===== config.mk =====
export PLATFORM = asap7
export DESIGN_NAME = bytecode_fetch
export DESIGN_NICKNAME = d
export VERILOG_FILES = /design/src/rtl/bytecode_fetch.sv
export SDC_FILE = /design/constraint.sdc
export NUM_CORES = 1
export LEC_CHECK = 0
export ABC_AREA = 0
export BUFFER_PORTS_ARGS = -buffer_cell BUFx2_ASAP7_75t_R
export CAP_MARGIN = 20
export CORE_MARGIN = 1
export CORE_UTILIZATION = 30
export CORNER = TC
export DETAILED_ROUTE_END_ITERATION = 16
export PLACE_DENSITY = 0.52
export RECOVER_POWER = 25
export SLEW_MARGIN = 20
export SYNTH_ARGS = -nofsm -noshare
export SYNTH_HDL_FRONTEND = slang
export SYNTH_SLANG_ARGS = --single-unit

===== constraint.sdc =====
# times in ps, capacitances in fF
create_clock -name clk -period 255 [get_ports clk]
set_input_delay 0 -clock clk [delete_from_list [all_inputs] [get_ports clk]]
set_output_delay 0 -clock clk [all_outputs]
set_load 1 [all_outputs]

===== src/rtl/bytecode_fetch.sv =====
// Bytecode fetch: reads byte-wide program memory (1-cycle sync read), gathers 0-2 big-endian
// argument bytes per opcode and offers the instruction over valid/ready; redirects apply at transfer.
module bytecode_fetch #(
  parameter int                    ADDR_WIDTH = 11,
  parameter logic [ADDR_WIDTH-1:0] RESET_PC   = '0
) (
  input  logic                  clk,
  input  logic                  rst,
  output logic [ADDR_WIDTH-1:0] mem_addr,
  input  logic [7:0]            mem_data,
  output logic [7:0]            opcode,
  input  logic [1:0]            argc,
  output logic [15:0]           arg,
  output logic [ADDR_WIDTH-1:0] instr_pc,
  output logic                  instr_valid,
  input  logic                  instr_ready,
  input  logic                  jump,
  input  logic [ADDR_WIDTH-1:0] jump_target
);

  localparam logic [2:0] S_FETCH     = 3'd0;
  localparam logic [2:0] S_CAP_OP    = 3'd1;
  localparam logic [2:0] S_DECODE    = 3'd2;
  localparam logic [2:0] S_CAP_ARG1  = 3'd3;
  localparam logic [2:0] S_WAIT_ARG2 = 3'd4;
  localparam logic [2:0] S_CAP_ARG2  = 3'd5;
  localparam logic [2:0] S_DISPATCH  = 3'd6;

  localparam logic [ADDR_WIDTH-1:0] PC_ONE = {{(ADDR_WIDTH-1){1'b0}}, 1'b1};

  logic [2:0]            state_q, state_d;
  logic [ADDR_WIDTH-1:0] pc_q, pc_d;
  logic [ADDR_WIDTH-1:0] instr_pc_q, instr_pc_d;
  logic [7:0]            opcode_q, opcode_d;
  logic [15:0]           arg_q, arg_d;
  logic                  two_args;

  // argc of 3 is treated as 2, so the high bit alone selects the second byte
  assign two_args = argc[1];

  always_comb begin
    state_d    = state_q;
    pc_d       = pc_q;
    instr_pc_d = instr_pc_q;
    opcode_d   = opcode_q;
    arg_d      = arg_q;
    case (state_q)
      S_FETCH: state_d = S_CAP_OP;
      S_CAP_OP: begin
        opcode_d   = mem_data;
        instr_pc_d = pc_q;
        arg_d      = 16'h0000;
        pc_d       = pc_q + PC_ONE;
        state_d    = S_DECODE;
      end
      S_DECODE: state_d = (argc == 2'd0) ? S_DISPATCH : S_CAP_ARG1;
      S_CAP_ARG1: begin
        arg_d   = {8'h00, mem_data};
        pc_d    = pc_q + PC_ONE;
        state_d = two_args ? S_WAIT_ARG2 : S_DISPATCH;
      end
      S_WAIT_ARG2: state_d = S_CAP_ARG2;
      S_CAP_ARG2: begin
        arg_d   = {arg_q[7:0], mem_data};
        pc_d    = pc_q + PC_ONE;
        state_d = S_DISPATCH;
      end
      S_DISPATCH: begin
        if (instr_ready) begin
          if (jump) pc_d = jump_target;
          state_d = S_FETCH;
        end
      end
      default: state_d = S_FETCH;
    endcase
  end

  always_ff @(posedge clk) begin
    if (rst) begin
      state_q    <= S_FETCH;
      pc_q       <= RESET_PC;
      instr_pc_q <= RESET_PC;
      opcode_q   <= 8'h00;
      arg_q      <= 16'h0000;
    end else begin
      state_q    <= state_d;
      pc_q       <= pc_d;
      instr_pc_q <= instr_pc_d;
      opcode_q   <= opcode_d;
      arg_q      <= arg_d;
    end
  end

  assign mem_addr    = pc_q;
  assign opcode      = opcode_q;
  assign arg         = arg_q;
  assign instr_pc    = instr_pc_q;
  assign instr_valid = (state_q == S_DISPATCH);

endmodule


==> flow_summary.toml, run 1 <==
[detailed_routing]
drt-pass1-iter-count = 3
vias_per_cell = 6.07
wire_per_inst_microns = 1.68
initialDrtViolationCount = 85
vias = 2985
ant_nets = 0
drt-total-wl_microns = 827
drc = 0

[placement]
dp_hpwl_microns = 605
preCtsSetupSlack_ps = 14.0
port_buffers = 71
place_congestion = 0.515

[die]
start_util_pct = 31.1
num_io_pins = 72
die_area_sq_um = 165
rows = 39
die_x_microns = 12.8
die_h_microns = 12.8
coreArea_sq_um = 114

[worst_hold_path]
hp-class = "in2reg"

[synthesis]
synth.top_cell.area_share_pct = 40.5
syn_area_sq_um = 35.3
synth_most_common_cell = "INVx1"
yosysTopAreaCell = "DFFHQNx1"
synth_area_leaders = "DFFHQNx1 40%, OA211x2 8.3%, INVx1 6.6%"
synth-main-ff-cell = "DFFHQNx1"
synthXorXnorAreaFrac_pct = 0.454
yosysSeqAreaShare_pct = 40.5
ys_types = 32
synthTopCellsByCount = "53 x INVx1, 49 x DFFHQNx1, 25 x OA211x2"
async_reset_ff_share_pct = 0
synthSimpleGateAreaFrac_pct = 20.9
ys_ff_latch = 49
syn_inst = 281
synthAdderAreaFrac_pct = 0
synth_comb_area_leader = "compound AO/OA/AOI/OAI gates"
synth_area_per_cell_sq_um = 0.126
synth_nets = 306
ys_warn_count = 1
synth-compound-area-share_pct = 26.5

[sta]
post-route-period-util_pct = 95.4
finalWorstSetupSlack_ps = 11.7
rsz0062_at_grt = "no"
hold_viol = 0
slew_violations = 0
worst_pin_slew_ps = 95.6
finClkSkew_ps = 3.58
max_freq_mhz = 4110
setup_violations = 0
period_needed_ps = 243
relSlewSlack_pct = 70.1

[cts]
cts-root-buf = "BUFx4"
path_clk_slew_ps = 30
htree_levels = 2
insertion_delay_ps = 59
cts_resized = 0
cts_sinks = 49
cts_tree = "done"
cts_buffers = 5
clockBufferDepth = 2

[outcome]
status = "finished clean"

[final_layout]
diodes = 0
multi_input_area_sq_um = 16.9
regArea_sq_um = 14.3
area_delta_synth_final_pct = 36.3
drive_above_1_share_pct = 52.7
nFillCells = 614
final_net_count = 438

[setup_path]
arrival_ps = 290
critPathKind = "reg2reg"
cp_max_fo = 8
end_kind = "flip-flop"
crit_required_ps = 301
startpoint_type = "flip-flop"

[power_and_ir_drop]
worst_ir_drop_vdd_v = 0.00357
power_mw = 0.548
leakagePower_nw = 46.4
cellPowerDensity_mw_per_mm2 = 11400

[grt]
grt_max_degree = 47
grt_pass1_wl_microns = 1340
grt_usage_pct = 6.23
grt_pass1_vias = 2880
grt.overflow.total = 0

[run]
cap_violations = 0
==> area by class of cell <==
type / instances / area share (%)
clock buffers: 7 / 2.39
well taps: 78 / 4.73
repair buffers: 145 / 23.0
multi-input cells: 159 / 35.1
clock inverters: 1 / 0.242
flip-flops and latches: 49 / 29.7
inverters: 53 / 4.82
==> report_power, final <==
group	internal, mW	switching, mW
clock	0.0939	0.0809
sequential	0.246	0.00828
combinational	0.0634	0.0548
total	0.404	0.144
==> final timing paths <==
path	slack, ps	cells past startpoint	end	startpoint
max	12	5	mem_addr[7]$_SDFFE_PP0P_	mem_addr[4]$_SDFFE_PP0P_
max reg2reg	12	5	mem_addr[7]$_SDFFE_PP0P_	mem_addr[4]$_SDFFE_PP0P_
min	6	5	state_q[1]$_SDFFE_PP0P_	instr_ready
min reg2reg	68	2	arg[12]$_SDFFE_PP0P_	arg[4]$_SDFFE_PP0P_
==> repair_timing <==
item,4_1_cts,5_1_grt
setup buffers,0,1
endpoints found under the hold margin,30,0
hold buffers,48,0
setup endpoints to repair,0,1
==> worst max-delay path, cell delays in order (launching register included) <==
cell,delay (ps)
DFFHQNx1,57
OR5x1,58
BUFx6f,26
OR3x1,34
OR4x1,41
NAND2x1,12
==> registers in the layout, indices dropped and copies added, names as in the netlist <==
| name | flops |
|---|---|
| state_q | 3 |
| mem_addr | 11 |
| instr_pc | 11 |
| arg | 16 |
| opcode | 8 |
==> metrics by stage <==
stage                     setup TNS (ps)  cell area [sq um]  cells  util (%)  hold WS [ps]
after floorplan                    -6.00               35.3    281         -          21.2
after global placement                 0               43.3    435      38.0          38.2
after detailed placement               0               43.3    435      38.0          39.5
after CTS                              0               48.0    491      42.2          4.54
after global routing                   0               48.1    492      42.3          5.74
final                                  0               48.1    492      42.3          6.24
==> cells by family (layout without fill, tap and decap cells) <==
group	Yosys count	in the layout
AO/OA/AOI/OAI	78	78
flip-flops	49	49
XOR/XNOR	1	1
buffers and inverters	73	206
AND/OR/NAND/NOR	80	80
==> layer usage <==
metal,GRT usage [%],wire length (microns),vias up
M4,1.76,56,49
M7,0,0,-
M6,0,0,0
M1,-,-,1221
M3,12.1,392,146
M2,14.3,340,1569
M5,2.32,38,0
==> layout by cell type (no fill, tap or decap), types with 2 or more instances in the layout <==
cell type,count
OR2x2,8
OR3x1,9
BUFx2,119
NAND2x1,13
AND3x1,6
AO32x1,13
AO22x1,6
INVx1,53
AO221x1,2
OA21x2,8
OAI22x1,9
AO21x1,9
DFFHQNx1,49
OA211x2,25
AOI211x1,2
NOR2x1,13
BUFx3,24
BUFx6f,2
AND5x1,2
OR2x4,2
OR5x1,2
AND2x2,20
BUFx4,5
OAI21x1,2
(Power assumes the default switching activity.)
==> inputs of run 2 (changes only) <==
CORE_ASPECT_RATIO = 1.4   (was default)
==> run 2 against run 1 <==
  * Count of clock-buffer cells in the layout shrank 1
  * Global-route usage grew 0.16 points
  * Sequential power is essentially flat
  * Non-clock buffer count shrank 3
  * Register-to-register slack lost 4 ps
  * Die area grew 0.37%
  * Flip-flop and latch count is the same
  * Combinational power is essentially flat
  * Worst hold slack gained 0.85 ps
  * Sequential share of layout area is essentially flat
==> flow_summary.toml, run 2 (synthesis results as in run 1) <==
[setup_path]
crit_path_top_delay_cell = "DFFHQNx1"
r2r_setup_slack_ps = 7
path_buf_inv = 1
r2r-end = "arg[7]$_SDFFE_PP0P_"
critPathKind = "reg2reg"
reg2reg_depth = 5
end_kind = "flip-flop"
cpPeakStageDelay_ps = 75
startpoint = "state_q[2]$_SDFFE_PP0P_"
startpoint_type = "flip-flop"
crit_required_ps = 303
cp_max_fo = 8
arrival_ps = 295
crit_family = "simple AND/OR/NAND/NOR gates"
timing.rr.start = "state_q[2]$_SDFFE_PP0P_"
crit_chain = "OR2x4 -> NAND2x1 -> BUFx3 -> AO32x1 -> AND2x2"

[final_layout]
layout.cells.non_filler = 505
area_delta_synth_final_pct = 36.4
final_net_count = 435
nFillCells = 633
drive_above_1_share_pct = 52.3
layout_commonest_cell = "BUFx2"
multi_input_area_sq_um = 16.9
fin_area_sq_um = 48.2
diodes = 0
regArea_sq_um = 14.3
largest_register_ffs = 16
layout_common_cells = "119 x BUFx2, 53 x INVx1, 49 x DFFHQNx1, 25 x OA211x2, 21 x BUFx3"

[grt]
m2_usage_pct = 12.8
grt_pass1_wl_microns = 1380
grt.overflow.total = 0
m4_usage_pct = 2.28
m3_usage_pct = 13.5
top_usage_layer = "M3"
grt_pass1_vias = 2966
grt_max_degree = 45
grt_usage_pct = 6.40

[cts]
clockBufferDepth = 2
insertion_delay_ps = 59
path_clk_slew_ps = 31
htree_levels = 2
cts_tree = "done"
cts_setup_buffers = 0
cts_sinks = 49
cts-root-buf = "BUFx4"
cts_hold_buf = 48
cts_buffers = 5
cts_resized = 0

[detailed_routing]
wire_per_inst_microns = 1.69
ant_nets = 0
drc = 0
initialDrtViolationCount = 88
drt-total-wl_microns = 855
drt-pass1-iter-count = 3
vias_per_cell = 5.88
vias = 2970

[sta]
max_freq_mhz = 4030
finClkSkew_ps = 4.13
post-route-period-util_pct = 97.2
finalWorstSetupSlack_ps = 7.17
period_needed_ps = 248
fin_setup_tns_ps = 0
slew_violations = 0
hold_viol = 0
setup_violations = 0
rsz0062_at_grt = "no"
hold_ws_ps = 7.08
worst_pin_slew_ps = 117
relSlewSlack_pct = 63.4

[die]
start_util_pct = 30.5
coreArea_sq_um = 116
num_io_pins = 72
die_h_microns = 14.8
die_x_microns = 11.2
die_area_sq_um = 166
rows = 47

[worst_hold_path]
min_from = "jump_target[10]"
hold_path_depth = 5
hp-class = "in2reg"
holdPathEnd = "mem_addr[10]$_SDFFE_PP0P_"

[placement]
dp_cells = 449
dp_hpwl_microns = 622
placed_area_sq_um = 43.6
port_buffers = 71
place_congestion = 0.543
preCtsSetupSlack_ps = 10.0

[power_and_ir_drop]
cellPowerDensity_mw_per_mm2 = 10600
leakagePower_nw = 45.1
worst_ir_drop_vdd_v = 0.00346

[outcome]
status = "finished clean"

[run]
cap_violations = 0
run 2: changes by cell type in the layout (fill, tap and decap cells not counted), sizes merged:
cell / change
BUF: -4
CKINVDC: +1
run 2: how the worst max path moves through the flow:
stage,slack [ps],cells after the start,end
final,7,5,arg[7]$_SDFFE_PP0P_
after floorplan,-6,6,mem_addr[10]$_SDFFE_PP0P_
after CTS,8,5,mem_addr[7]$_SDFFE_PP0P_
after global routing,0.6,4,instr_valid
after detailed placement,10,5,arg[1]$_SDFFE_PP0P_
after global placement,8,5,mem_addr[7]$_SDFFE_PP0P_
run 2: layer usage:
layer	part of all wire (%)	wire, microns	vias to the layer above
M1	-	-	1215
M2	38	324	1586
M3	50	428	130
M4	7.5	64	39
M5	4.4	38	0
M6	0	0	0
M7	0	0	-
run 2: where the power goes:
group	internal, mW	switching, mW
clock	0.0568	0.0812
combinational	0.0631	0.0546
sequential	0.246	0.00862
total	0.366	0.144
run 2: area by class of cell:
class	instances	share of cell area, %
inverter	53	4.81
timing repair buffer	142	22.4
sequential	49	29.7
multi-input combinational	159	35.1
clock inverter	2	0.817
tap	94	5.69
clock buffer	6	1.48
run 2: through the flow:
| stage | utilization, % | power (mW) |
|---|---|---|
| 6_report | 41.6 | 0.511 |
| 5_1_grt | 41.6 | 0.527 |
| 4_1_cts | 41.6 | 0.515 |
| 3_5_place_dp | 37.6 | 0.370 |
| 3_3_place_gp | 37.6 | 0.370 |
| 2_1_floorplan | - | 0.337 |
run 2: tightest hold or removal path, stage by stage:
cell and delay, ps:
BUFx2 15, BUFx2 19, INVx1 9, AOI22x1 9, OA211x2 31
